**config.mk**
```make
export PLATFORM = asap7
export DESIGN_NAME = vector_control_unit
export DESIGN_NICKNAME = d
export VERILOG_FILES = /design/src/rtl/vcu_pkg.sv /design/src/rtl/vcu_decoder.sv /design/src/rtl/vector_control_unit.sv
export SDC_FILE = /design/constraint.sdc
export NUM_CORES = 1
export LEC_CHECK = 0
export BUFFER_PORTS_ARGS = -buffer_cell BUFx2_ASAP7_75t_R
export CAP_MARGIN = 20
export CORE_ASPECT_RATIO = 1.2
export CORE_MARGIN = 1.2
export CORE_UTILIZATION = 52
export CORNER = TC
export DETAILED_ROUTE_END_ITERATION = 10
export GPL_TIMING_DRIVEN = 0
export PLACE_DENSITY = 0.79
export SYNTH_ARGS = -nofsm -noshare
export SYNTH_HDL_FRONTEND = slang
export SYNTH_HIERARCHICAL = 1
export SYNTH_MINIMUM_KEEP_SIZE = 0
export SYNTH_SLANG_ARGS = --single-unit
```
**constraint.sdc**
```tcl
# times in ps, capacitances in fF
create_clock -name clk -period 240 [get_ports clk]
set_input_delay 0 -clock clk [delete_from_list [all_inputs] [get_ports clk]]
set_output_delay 0 -clock clk [all_outputs]
set_load 3 [all_outputs]
```
**src/rtl/vcu_pkg.sv**
```systemverilog
// rtl/vcu_pkg.sv - opcode, ALU control, FSM state and control-word types for vector_control_unit
package vcu_pkg;

  typedef enum logic [3:0] {
    OP_ADD = 4'b0000,
    OP_SUB = 4'b0001,
    OP_AND = 4'b0010,
    OP_ORR = 4'b0011,
    OP_LSL = 4'b0100,
    OP_CMP = 4'b0101,
    OP_SET = 4'b0110,
    OP_LDR = 4'b0111,
    OP_STR = 4'b1000,
    OP_BEQ = 4'b1010,
    OP_BGE = 4'b1011,
    OP_NOP = 4'b1100
  } opcode_e;

  localparam logic [3:0] ALU_ADD  = 4'b0000;
  localparam logic [3:0] ALU_SUB  = 4'b0001;
  localparam logic [3:0] ALU_AND  = 4'b0010;
  localparam logic [3:0] ALU_ORR  = 4'b0011;
  localparam logic [3:0] ALU_LSL  = 4'b0100;
  localparam logic [3:0] ALU_CMP  = 4'b0101;
  localparam logic [3:0] ALU_SET  = 4'b0110;
  localparam logic [3:0] ALU_LDR  = 4'b0111;
  localparam logic [3:0] ALU_STR  = 4'b1000;
  localparam logic [3:0] ALU_BEQ  = 4'b1010;
  localparam logic [3:0] ALU_BGE  = 4'b1011;
  localparam logic [3:0] ALU_NONE = 4'b0000;

  typedef enum logic [1:0] {
    ST_IDLE,
    ST_EXEC,
    ST_HALT
  } state_e;

  typedef struct packed {
    logic       reg_write;
    logic       mem_write;
    logic       branch;
    logic       result_src;
    logic [3:0] alu_control;
  } ctl_word_t;

  // Data-path ops run once per beat; CMP/SET/branch/NOP stay single-beat even in vector mode.
  function automatic logic is_vector_op(input logic [3:0] op);
    return (op <= OP_LSL) || (op == OP_LDR) || (op == OP_STR);
  endfunction

endpackage

```
**src/rtl/vcu_decoder.sv**
```systemverilog
// rtl/vcu_decoder.sv - combinational opcode/imm to control-word decode; unknown opcodes are END
module vcu_decoder
  import vcu_pkg::*;
(
  input  logic [3:0] opcode,
  input  logic       imm,
  output ctl_word_t  ctl,
  output logic       is_end
);

  always_comb begin
    ctl    = '0;
    is_end = 1'b0;
    case (opcode)
      OP_ADD:  ctl = '{1'b1, 1'b0, 1'b0, 1'b0, ALU_ADD};
      OP_SUB:  ctl = '{1'b1, 1'b0, 1'b0, 1'b0, ALU_SUB};
      OP_AND:  ctl = '{1'b1, 1'b0, 1'b0, 1'b0, ALU_AND};
      OP_ORR:  ctl = '{1'b1, 1'b0, 1'b0, 1'b0, ALU_ORR};
      OP_LSL:  ctl = '{1'b1, 1'b0, 1'b0, 1'b0, ALU_LSL};
      OP_CMP:  ctl = '{1'b0, 1'b0, 1'b0, 1'b0, ALU_CMP};
      OP_SET:  ctl = '{1'b1, 1'b0, 1'b0, imm,  ALU_SET};
      OP_LDR:  ctl = '{1'b1, 1'b0, 1'b0, 1'b1, ALU_LDR};
      OP_STR:  ctl = '{1'b0, 1'b1, 1'b0, 1'b1, ALU_STR};
      OP_BEQ:  ctl = '{1'b0, 1'b0, 1'b1, 1'b1, ALU_BEQ};
      OP_BGE:  ctl = '{1'b0, 1'b0, 1'b1, 1'b1, ALU_BGE};
      OP_NOP:  ctl = '{1'b0, 1'b0, 1'b0, 1'b0, ALU_NONE};
      default: is_end = 1'b1;
    endcase
  end

endmodule

```
**src/rtl/vector_control_unit.sv**
```systemverilog
// rtl/vector_control_unit.sv - sequential control unit: handshake, beat sequencing, branch resolution
// Optional VCU_PERF_CNT_EN adds saturating perf_instr_cnt / perf_beat_cnt outputs.
module vector_control_unit
  import vcu_pkg::*;
#(
  parameter int LANES     = 4,
  parameter int VEC_LEN   = 16,
  parameter int NUM_BEATS = VEC_LEN / LANES,
  parameter int BEAT_W    = (NUM_BEATS > 1) ? $clog2(NUM_BEATS) : 1
) (
  input  logic              clk,
  input  logic              rst,
  input  logic              instr_valid,
  output logic              instr_ready,
  input  logic [3:0]        opcode,
  input  logic              imm,
  input  logic              vec,
  input  logic              flag_z,
  input  logic              flag_n,
  input  logic              ctl_stall,
  output logic              ctl_valid,
  output logic              reg_write,
  output logic              mem_write,
  output logic              branch,
  output logic              branch_taken,
  output logic              result_src,
  output logic [3:0]        alu_control,
  output logic [BEAT_W-1:0] beat_idx,
  output logic              last_beat,
  output logic              halted
`ifdef VCU_PERF_CNT_EN
  ,
  output logic [31:0]       perf_instr_cnt,
  output logic [31:0]       perf_beat_cnt
`endif
);

  localparam logic [BEAT_W-1:0] BEAT_LAST = BEAT_W'(NUM_BEATS - 1);

  state_e            state_q, state_d;
  ctl_word_t         ctl_q, ctl_d, dec_ctl;
  logic              ctl_valid_q, ctl_valid_d;
  logic              taken_q, taken_d;
  logic [BEAT_W-1:0] beat_q, beat_d, beat_inc;
  logic              last_q, last_d;
  logic              halted_q, halted_d;
  logic              started_q, started_d;
  logic              dec_end, accept, load, multi, taken_now;

  vcu_decoder u_decoder (
    .opcode (opcode),
    .imm    (imm),
    .ctl    (dec_ctl),
    .is_end (dec_end)
  );

  // started_q keeps instr_ready low during reset and raises it one cycle after release.
  assign instr_ready = started_q &&
                       ((state_q == ST_IDLE) || (state_q == ST_EXEC && last_q && !ctl_stall));
  assign accept      = instr_valid && instr_ready;
  assign multi       = vec && is_vector_op(opcode) && (NUM_BEATS > 1);
  assign taken_now   = ((opcode == OP_BEQ) && flag_z) || ((opcode == OP_BGE) && !flag_n);
  assign beat_inc    = beat_q + 1'b1;

  always_comb begin
    state_d     = state_q;
    ctl_d       = ctl_q;
    ctl_valid_d = ctl_valid_q;
    taken_d     = taken_q;
    beat_d      = beat_q;
    last_d      = last_q;
    halted_d    = halted_q;
    started_d   = 1'b1;
    load        = 1'b0;
    case (state_q)
      ST_IDLE: load = accept;
      ST_EXEC: begin
        if (!ctl_stall) begin
          if (!last_q) begin
            beat_d = beat_inc;
            last_d = (beat_inc == BEAT_LAST);
          end else if (accept) begin
            load = 1'b1;
          end else begin
            state_d     = ST_IDLE;
            ctl_d       = '0;
            ctl_valid_d = 1'b0;
            taken_d     = 1'b0;
            beat_d      = '0;
            last_d      = 1'b0;
          end
        end
      end
      ST_HALT: ;
      default: state_d = ST_IDLE;
    endcase
    if (load) begin
      beat_d = '0;
      if (dec_end) begin
        state_d     = ST_HALT;
        halted_d    = 1'b1;
        ctl_d       = '0;
        ctl_valid_d = 1'b0;
        taken_d     = 1'b0;
        last_d      = 1'b0;
      end else begin
        state_d     = ST_EXEC;
        ctl_d       = dec_ctl;
        ctl_valid_d = 1'b1;
        taken_d     = taken_now;
        last_d      = !multi;
      end
    end
  end

  always_ff @(posedge clk) begin
    if (rst) begin
      state_q     <= ST_IDLE;
      ctl_q       <= '0;
      ctl_valid_q <= 1'b0;
      taken_q     <= 1'b0;
      beat_q      <= '0;
      last_q      <= 1'b0;
      halted_q    <= 1'b0;
      started_q   <= 1'b0;
    end else begin
      state_q     <= state_d;
      ctl_q       <= ctl_d;
      ctl_valid_q <= ctl_valid_d;
      taken_q     <= taken_d;
      beat_q      <= beat_d;
      last_q      <= last_d;
      halted_q    <= halted_d;
      started_q   <= started_d;
    end
  end

  assign ctl_valid    = ctl_valid_q;
  assign reg_write    = ctl_q.reg_write;
  assign mem_write    = ctl_q.mem_write;
  assign branch       = ctl_q.branch;
  assign result_src   = ctl_q.result_src;
  assign alu_control  = ctl_q.alu_control;
  assign branch_taken = taken_q;
  assign beat_idx     = beat_q;
  assign last_beat    = last_q;
  assign halted       = halted_q;

`ifdef VCU_PERF_CNT_EN
  logic [31:0] instr_cnt_q, instr_cnt_d, beat_cnt_q, beat_cnt_d;

  always_comb begin
    instr_cnt_d = instr_cnt_q;
    beat_cnt_d  = beat_cnt_q;
    if (accept && (instr_cnt_q != '1)) instr_cnt_d = instr_cnt_q + 32'd1;
    if (ctl_valid_q && !ctl_stall && (beat_cnt_q != '1)) beat_cnt_d = beat_cnt_q + 32'd1;
  end

  always_ff @(posedge clk) begin
    if (rst) begin
      instr_cnt_q <= '0;
      beat_cnt_q  <= '0;
    end else begin
      instr_cnt_q <= instr_cnt_d;
      beat_cnt_q  <= beat_cnt_d;
    end
  end

  assign perf_instr_cnt = instr_cnt_q;
  assign perf_beat_cnt  = beat_cnt_q;
`endif

endmodule
```
==> results of run 1 <==
[power by group through the flow]
stage | Combinational, mW | Sequential, mW | Clock, mW
after floorplan | 0.0276 | 0.0936 | 0
after global placement | 0.0387 | 0.0938 | 0
after detailed placement | 0.0390 | 0.0939 | 0
after CTS | 0.0403 | 0.0902 | 0.0432
after global routing | 0.0425 | 0.0904 | 0.0458
final | 0.0405 | 0.0902 | 0.0425
[Yosys cell counts]
library cell and count:
INVx4 1, NOR2x1 3, BUFx2 1, OA211x2 3, OA21x2 8, NAND2x1 7, AND2x2 14, NOR3x1 1
AND4x2 1, AO32x1 12, OAI21x1 1, DFFHQNx1 17, AND2x4 2, AOI21x1 1, BUFx6f 1, OR4x1 1
AND4x1 1, AO21x1 5, NOR2x2 1, INVx1 25, AND3x1 7
[routing by layer]
layer | global-route usage [%] | part of all wire (%)
M3 | 12.1 | 50
M2 | 11.3 | 37
M5 | 3.02 | 6.4
M4 | 2.24 | 6.4
M7 | 0 | 0
M6 | 0 | 0
[layout make-up]
class                   count  area [um2]  area share (%)
plain buffers               2       0.219            1.30
flip-flops and latches     17        4.96            29.4
repair buffers             31        2.26            13.4
multi-input cells          68        6.87            40.7
clock buffers               4       0.292            1.73
inverters                  26        1.18            6.99
well taps                  38        1.11            6.56
[tightest hold or removal path, stage by stage]
cell and delay (ps):
BUFx2 18, NOR2x2 10, NOR3x1 13, OA21x2 23
[path summary, 6_finish.rpt]
path	slack [ps]	start	endpoint	depth (start not counted)
setup / recovery	8	last_beat	branch_taken	6
hold / removal	2	ctl_stall	state_q[0]	4
setup reg to reg	8	last_beat	branch_taken	6
hold reg to reg	66	halted	halted	2
[kinds of logic (layout without fill, tap and decap cells)]
family                 Yosys count  count (layout)  synth area share (%)
flip-flops                      17              17                  37.5
AND/OR/NAND/NOR                 38              38                  27.5
AO/OA/AOI/OAI                   30              30                  24.5
buffers and inverters           28              63                  10.6
==> flow_metrics.env, run 1 <==
export IMPL_status="finished clean"
export IMPL_crit_chain="NOR2x2 > OA211x2 > BUFx6f > AND3x1 > AO32x1 > AND2x2"
export IMPL_die_w_um=7.00
export IMPL_end_kind="register"
export IMPL_swShare_pct=28.3
export IMPL_seqPwrFrac_pct=52.1
export IMPL_gr_total_overflow=0
export IMPL_avgSynthCellArea_um2=0.117
export IMPL_drc=0
export IMPL_critPathTopFamily="flip-flops"
export IMPL_cp_max_fo=5
export IMPL_worst_path_buf_inv=1
export IMPL_ys_seq_elements=17
export IMPL_finClkSkew_ps=3.27
export IMPL_synthDistinctLibCells=21
export IMPL_dieArea_um2=55.5
export IMPL_syn_area_um2=13.2
export IMPL_setup_violations=0
export IMPL_crit_arrival_ps=268
export IMPL_routed_wirelength_um=250
export IMPL_largest_reg_flops=4
export IMPL_drtPass1Iterations=2
export IMPL_p_int_mw=0.124
export IMPL_place_area_um2=16.2
export IMPL_synth_top_area_share_pct=37.5
export IMPL_worstPathRequired_ps=276
export IMPL_setup_tns_final_ps=0
export IMPL_fp_dieH_um=7.92
export IMPL_mostFrequentLayoutCells="36 x BUFx2, 25 x INVx1, 17 x DFFHQNx1"
export IMPL_final_util_pct=72.6
export IMPL_synth_area_leaders="DFFHQNx1 37%, AO32x1 11%, AND2x2 9.3%, INVx1 8.3%, OA21x2 6.2%"
export IMPL_path_class="reg2reg"
export IMPL_cts_buffers=3
export IMPL_cts_tree="done"
export IMPL_port_buffers=26
export IMPL_peakVddDrop_mv=3.75
export IMPL_ant_nets=0
export IMPL_max_freq_ghz=4.31
export IMPL_grt_pass1_wl_um=423
export IMPL_grt_max_degree=11
export IMPL_dp_hpwl_um=200
export IMPL_grt_pass1_vias=1085
export IMPL_critPathMaxStageDelay_ps=74
export IMPL_cts_num_sinks=17
export IMPL_synth_fp_nets=125
export IMPL_grt_total_usage_pct=5.87
export IMPL_fin_crit_ps=232
export IMPL_wl_m2_um=93
export IMPL_clk_latency_ps=44
export IMPL_finalHoldViolations=0
export IMPL_cp_slowest_cell="DFFHQNx1"
export IMPL_place_gp_congestion=0.465
export IMPL_cts_setup_buffers=0
export IMPL_fin_cells=186
export IMPL_maxCapViolCount=0
export IMPL_cp_start_kind="register"
export IMPL_start_util_pct=56.8
export IMPL_avgViaCountPerCell=5.61
export IMPL_cts_root_buffer="BUFx2"
export IMPL_dp_slack_ps=6.49
export IMPL_p_clk_share_pct=24.6
export IMPL_total_power_mw=0.173
export IMPL_worst_pin_slew_ps=62.4
export IMPL_leakage_nw=15.2
export IMPL_clk_pin_slew_worst_paths_ps=29
export IMPL_core_region_area_um2=23.3
export IMPL_setup_ws_ps=8.07
export IMPL_drt_iter0_markers=24
export IMPL_fin_area_um2=16.9
export IMPL_wl_per_cell_um=1.34
export IMPL_fp_row_count=19
export IMPL_hold_buffers=4
export IMPL_ys_seq_area_share_pct=37.5
export IMPL_syn2layout_area_growth_pct=27.7
export IMPL_rsz0062_at_grt="false"
export IMPL_nets=161
export IMPL_finalMaxSlewViolations=0
export IMPL_hold_path_class="in2reg"
export IMPL_dp_cells=177
export IMPL_powerDensity_nw_per_um2=10300
export IMPL_period_share_pct=96.6
export IMPL_dr_wl_m3_um=124
export IMPL_yosys_area_top_type="DFFHQNx1"
export IMPL_htreeDepth=1
export IMPL_ctsLongestPathBuffers=2
export IMPL_synthCells=113
export IMPL_holdWs_ps=2.07
export IMPL_combinationalPowerShare_pct=23.4
export IMPL_layout_commonest_cell="BUFx2"
export IMPL_ctsResizeCount=0
export IMPL_antennaDiodeCount=0
export IMPL_switching_power_mw=0.0490
export IMPL_slew_headroom_pct=80.5
export IMPL_n_fill_cell=147
export IMPL_vias=1044
export IMPL_ys_warnings_count=33
export IMPL_layout_drive_gt1_share_pct=45.3
export IMPL_wl_m4_um=16
export IMPL_io_pins=27
Power figures use the tool's default switching activity.
==> run 2, diff against run 1 <==
--- a/config.mk
+++ b/config.mk
@@ -5,15 +5,16 @@
 export SDC_FILE = /design/constraint.sdc
 export NUM_CORES = 1
 export LEC_CHECK = 0
+export ABC_AREA = 1
 export BUFFER_PORTS_ARGS = -buffer_cell BUFx2_ASAP7_75t_R
 export CAP_MARGIN = 20
 export CORE_ASPECT_RATIO = 1.2
 export CORE_MARGIN = 1.2
-export CORE_UTILIZATION = 52
+export CORE_UTILIZATION = 55
 export CORNER = TC
 export DETAILED_ROUTE_END_ITERATION = 10
 export GPL_TIMING_DRIVEN = 0
-export PLACE_DENSITY = 0.79
+export PLACE_DENSITY = 0.81
 export SYNTH_ARGS = -nofsm -noshare
 export SYNTH_HDL_FRONTEND = slang
 export SYNTH_HIERARCHICAL = 1
==> run 2 against run 1 <==
  * Sequential share of layout area shrank 6.4 points
  * Final area grew 28%
  * Synthesized cell count grew 23%
  * Critical endpoint is now result_src
  * Highest routed layer unchanged
  * Combinational power grew 28%
  * Area after synthesis grew 30%
==> flow_metrics.env, run 2 <==
export IMPL_status="finished clean"
export IMPL_crit_start="state_q[1]"
export IMPL_multi_input_area_um2=10.2
export IMPL_syn2layout_area_growth_pct=25.8
export IMPL_clk_latency_ps=46
export IMPL_avgViaCountPerCell=5.36
export IMPL_min_from="instr_valid"
export IMPL_setup_violations=0
export IMPL_place_gp_congestion=0.471
export IMPL_leakage_nw=18.3
export IMPL_slew_headroom_pct=76.5
export IMPL_synthCells=139
export IMPL_setup_tns_final_ps=0
export IMPL_crit_arrival_ps=261
export IMPL_peakVddDrop_mv=7.42
export IMPL_p_clk_share_pct=37.2
export IMPL_io_pins=27
export IMPL_gr_total_overflow=0
export IMPL_routed_wirelength_um=289
export IMPL_core_region_area_um2=29.8
export IMPL_start_util_pct=57.5
export IMPL_grt_max_degree=12
export IMPL_powerDensity_nw_per_um2=10400
export IMPL_htreeDepth=1
export IMPL_ys_warnings_count=33
export IMPL_fp_dieH_um=8.52
export IMPL_maxCapViolCount=0
export IMPL_drc=0
export IMPL_synthArstFlopShare_pct=0
export IMPL_cp_max_fo=10
export IMPL_avgSynthCellArea_um2=0.123
export IMPL_mostFrequentLayoutCells="39 x BUFx2, 25 x INVx1, 22 x AOI21x1"
export IMPL_synthDistinctLibCells=22
export IMPL_layout_area_seq_um2=4.96
export IMPL_max_freq_ghz=4.43
export IMPL_clk_pin_slew_worst_paths_ps=33
export IMPL_yosys_area_top_type="DFFHQNx1"
export IMPL_ctsLongestPathBuffers=2
export IMPL_layout_commonest_cell="BUFx2"
export IMPL_drtPass1Iterations=3
export IMPL_antennaDiodeCount=0
export IMPL_ant_nets=0
export IMPL_ys_seq_area_share_pct=28.9
export IMPL_finalMaxSlewViolations=0
export IMPL_ctsResizeCount=0
export IMPL_cts_root_buffer="BUFx2"
export IMPL_n_fill_cell=167
export IMPL_dp_cells=208
export IMPL_layout_drive_gt1_share_pct=36.7
export IMPL_cts_buffers=3
export IMPL_grt_pass1_wl_um=515
export IMPL_worst_pin_slew_ps=75.3
export IMPL_switching_power_mw=0.0641
export IMPL_die_w_um=7.50
export IMPL_hold_path_class="in2reg"
export IMPL_synth_fp_nets=151
export IMPL_cts_tree="done"
export IMPL_grt_pass1_vias=1243
export IMPL_end_kind="register"
export IMPL_p_int_mw=0.160
export IMPL_finalHoldViolations=0
export IMPL_ys_top_cells_by_count="25 x INVx1, 22 x AOI21x1, 17 x DFFHQNx1, 17 x NAND2x1, 13 x NAND3x1"
export IMPL_largest_reg_flops=4
export IMPL_synth_area_leaders="DFFHQNx1 29%, AOI21x1 15%, NAND3x1 12%, NAND2x1 8.7%, INVx1 6.4%"
export IMPL_cts_num_sinks=17
export IMPL_final_util_pct=72.3
export IMPL_swShare_pct=28.6
export IMPL_wl_per_cell_um=1.31
export IMPL_syn_area_um2=17.1
export IMPL_worstPathRequired_ps=276
export IMPL_synth_top_area_share_pct=28.9
export IMPL_period_share_pct=94.0
export IMPL_regToRegStartpoint="state_q[1]"
export IMPL_port_buffers=25
export IMPL_vias=1185
export IMPL_seqPwrFrac_pct=39.6
export IMPL_synthFlopType="DFFHQNx1"
export IMPL_fin_crit_ps=226
export IMPL_cts_setup_buffers=0
export IMPL_drt_iter0_markers=37
export IMPL_path_class="reg2reg"
export IMPL_dp_hpwl_um=234
export IMPL_rsz0062_at_grt="false"
export IMPL_ys_seq_elements=17
export IMPL_fin_cells=221
export IMPL_yosysMostFrequentCell="INVx1"
export IMPL_grt_total_usage_pct=6.16
export IMPL_cp_start_kind="register"
export IMPL_total_power_mw=0.225
export IMPL_finClkSkew_ps=3.36
export IMPL_dieArea_um2=63.8
export IMPL_fp_row_count=22
export IMPL_nets=190
export IMPL_combinationalPowerShare_pct=23.2
==> run 2: cell types whose count changed in the layout (fill, tap and decap cells not counted), moves of 5 or more <==
cell and delta:
AND2x2 -14, AND3x1 -5, AO32x1 -12, AOI21x1 +21
NAND2x1 +10, NAND2x2 +6, NAND3x1 +13
==> run 2: final timing paths <==
check               end  cells past startpoint  slack (ps)
min reg2reg      halted                      2          71
max reg2reg  result_src                      6          14
max          result_src                      6          14
min           last_beat                      5           5
==> run 2: cell families after synthesis <==
kind of cell | Yosys count | synth area share (%)
XOR/XNOR | 1 | 0.935
AND/OR/NAND/NOR | 53 | 37.2
flip-flops | 17 | 28.9
buffers and inverters | 36 | 11.6
AO/OA/AOI/OAI | 32 | 21.3
==> run 2: layout make-up <==
cell class | instances | share of cell area, %
Multi-Input combinational cell | 86 | 47.3
Timing Repair Buffer | 34 | 11.5
Buffer | 4 | 2.03
Tap cell | 44 | 5.95
Sequential cell | 17 | 23.0
Clock buffer | 4 | 3.04
Inverter | 32 | 7.23
==> run 2: critical path, stage by stage, from the launching register on <==
cell	delay (ps)
DFFHQNx1	69
NAND2x1	29
INVx2	18
NAND3x2	30
BUFx6f	34
NAND3x1	15
AOI21x1	14
==> run 2: layer usage <==
layer,routed length (um),global-route usage (%)
M2,104,11.9
M3,157,13.8
M4,15,1.15
M5,11,2.82
M6,0,0
M7,0,0
==> run 2: what timing repair did <==
| item | CTS | global route |
|---|---|---|
| endpoints found under the setup margin | 0 | 0 |
| hold endpoints to repair | 7 | 0 |
| hold buffers | 9 | 0 |
==> run 2: power groups by stage <==
stage               sequential, mW  combinational, mW  clock (mW)
global route                0.0891             0.0548      0.0866
finish                      0.0890             0.0520      0.0836
CTS                         0.0890             0.0523      0.0841
detailed placement          0.0927             0.0498           0
global placement            0.0926             0.0492           0
floorplan                   0.0925             0.0380           0
==> run 2: metrics by stage <==
stage                     worst slack (ps)  instance area [um2]  hold WS [ps]
after global placement                20.6                 20.3          22.0
after global routing                  7.77                 21.6          4.57
after CTS                             15.9                 21.6          4.66
after detailed placement              18.5                 20.3          22.8
after floorplan                       30.7                 17.1          14.4
final                                 14.4                 21.6          4.95
==> run 3, diff against run 2 <==
--- a/config.mk
+++ b/config.mk
@@ -15,6 +15,7 @@
 export DETAILED_ROUTE_END_ITERATION = 10
 export GPL_TIMING_DRIVEN = 0
 export PLACE_DENSITY = 0.81
+export SETUP_SLACK_MARGIN = 20.0
 export SYNTH_ARGS = -nofsm -noshare
 export SYNTH_HDL_FRONTEND = slang
 export SYNTH_HIERARCHICAL = 1
==> run 3 against run 2 <==
  * Cell count grew 2.3%
  * Combinational power is 5.6% higher
  * Fmax up 5.9%
  * Non-clock buffer count grew 5
  * Sequential cell count unchanged
  * Final area is 2.4% higher
  * Power grew 1.3%
  * Hold slack got worse by 1.7 ps
  * First-iteration DRC count decreased by 24%
==> flow_metrics.env, run 3 (synthesis results as in run 2) <==
export IMPL_leakage_nw=19.3
export IMPL_worst_pin_slew_ps=75.9
export IMPL_dp_hpwl_um=234
export IMPL_finClkSkew_ps=3.64
export IMPL_seqPwrFrac_pct=39.2
export IMPL_critPathTopFamily="flip-flops"
export IMPL_multi_input_area_um2=10.2
export IMPL_drt_iter0_markers=28
export IMPL_switching_power_mw=0.0647
export IMPL_total_power_mw=0.227
export IMPL_combinationalPowerShare_pct=24.1
export IMPL_p_clk_share_pct=36.7
export IMPL_htreeDepth=1
export IMPL_setup_violations=0
export IMPL_layout_commonest_cell="BUFx2"
export IMPL_p_int_mw=0.163
export IMPL_cts_root_buffer="BUFx2"
export IMPL_vias=1221
export IMPL_layout_area_seq_um2=4.96
export IMPL_crit_chain="INVx3 > OAI21x1 > NAND3x2 > BUFx6f > NAND3x1 > AOI21x1"
export IMPL_nets=195
export IMPL_cts_num_sinks=17
export IMPL_dieArea_um2=63.8
export IMPL_fp_dieH_um=8.52
export IMPL_grt_pass1_wl_um=519
export IMPL_worstPathRequired_ps=276
export IMPL_die_w_um=7.50
export IMPL_crit_arrival_ps=249
export IMPL_path_class="reg2reg"
export IMPL_cp_max_fo=10
export IMPL_powerDensity_nw_per_um2=10300
export IMPL_place_area_um2=20.3
export IMPL_final_util_pct=74.0
export IMPL_avgViaCountPerCell=5.40
export IMPL_syn2layout_area_growth_pct=28.8
export IMPL_fin_crit_ps=213
export IMPL_drtPass1Iterations=3
export IMPL_dp_slack_ps=18.5
export IMPL_grt_pass1_vias=1260
export IMPL_core_region_area_um2=29.8
export IMPL_period_share_pct=88.8
export IMPL_mostFrequentLayoutCells="39 x BUFx2, 25 x INVx1, 22 x AOI21x1"
export IMPL_ctsLongestPathBuffers=2
export IMPL_status="finished clean"
export IMPL_critPathMaxStageDelay_ps=65
export IMPL_worst_path_buf_inv=2
export IMPL_cts_tree="done"
export IMPL_grt_max_degree=12
export IMPL_rsz0062_at_grt="false"
export IMPL_cp_slowest_cell="DFFHQNx1"
export IMPL_place_gp_congestion=0.471
export IMPL_start_util_pct=57.5
export IMPL_end_kind="register"
export IMPL_drc=0
export IMPL_wl_per_cell_um=1.31
export IMPL_io_pins=27
export IMPL_maxCapViolCount=0
export IMPL_setup_tns_final_ps=0
export IMPL_clk_latency_ps=46
export IMPL_n_fill_cell=160
export IMPL_largest_reg_flops=4
export IMPL_ant_nets=0
export IMPL_swShare_pct=28.5
export IMPL_gr_total_overflow=0
export IMPL_cp_start_kind="register"
export IMPL_routed_wirelength_um=296
export IMPL_antennaDiodeCount=0
export IMPL_finalMaxSlewViolations=0
export IMPL_fin_area_um2=22.1
export IMPL_slew_headroom_pct=76.3
export IMPL_fp_row_count=22
export IMPL_peakVddDrop_mv=7.56
export IMPL_finalHoldViolations=0
export IMPL_cts_buffers=3
export IMPL_hold_path_class="in2reg"
export IMPL_clk_pin_slew_worst_paths_ps=33
export IMPL_layout_drive_gt1_share_pct=39.0
export IMPL_port_buffers=25
export IMPL_grt_total_usage_pct=6.23
export IMPL_max_freq_ghz=4.69
export IMPL_setup_ws_ps=26.8
run 3: cell types whose count changed in the layout (fill, tap and decap cells not counted), sizes merged:
cell,previous run,this run
BUF,42,47
run 3: path summary, 6_finish.rpt:
path               startpoint         end  slack (ps)  cells past startpoint
setup / recovery   state_q[0]  result_src          27                      6
hold / removal    instr_valid   last_beat           3                      5
setup reg to reg   state_q[0]  result_src          27                      6
hold reg to reg        halted      halted          71                      2
run 3: layer usage:
metal / share of wire, % / GRT usage, % / wire, um
M4: 5.4 / 1.08 / 16
M5: 4.1 / 2.82 / 12
M7: 0 / 0 / 0
M6: 0 / 0 / 0
M2: 36 / 12.1 / 107
M3: 54 / 14.0 / 159
run 3: tightest hold or removal path, delay by kind of cell:
kind            cells  cell delay, ps
compound gates      3              32
buf+inv             2              36
run 3: stage by stage:
step                      hold slack, ps  std cells
after floorplan                     14.4        139
after global placement              22.0        208
after detailed placement            22.8        208
after CTS                           3.32        222
after global routing                3.11        226
final                               3.23        226
run 3: what timing repair did:
item                                    CTS  global route
setup buffers                             1             4
hold endpoints to repair                  7             0
endpoints found under the setup margin   13            16
cloned                                    0             0
hold buffers                              9             0
pin swaps                                 1             2
resized for setup                         0             2
run 3: area by class of cell:
class                   instances  share of cell area, %
repair buffers                 39                   13.5
plain buffers                   4                   1.98
flip-flops and latches         17                   22.4
well taps                      44                   5.81
inverters                      32                   7.13
multi-input cells              86                   46.2
clock buffers                   4                   2.97
run 3: power by group through the flow:
stage / Sequential, mW / Clock [mW] / Combinational, mW
final: 0.0890 / 0.0835 / 0.0549
after global routing: 0.0892 / 0.0867 / 0.0577
after CTS: 0.0890 / 0.0841 / 0.0533
after detailed placement: 0.0927 / 0 / 0.0498
after global placement: 0.0926 / 0 / 0.0492
after floorplan: 0.0925 / 0 / 0.0380
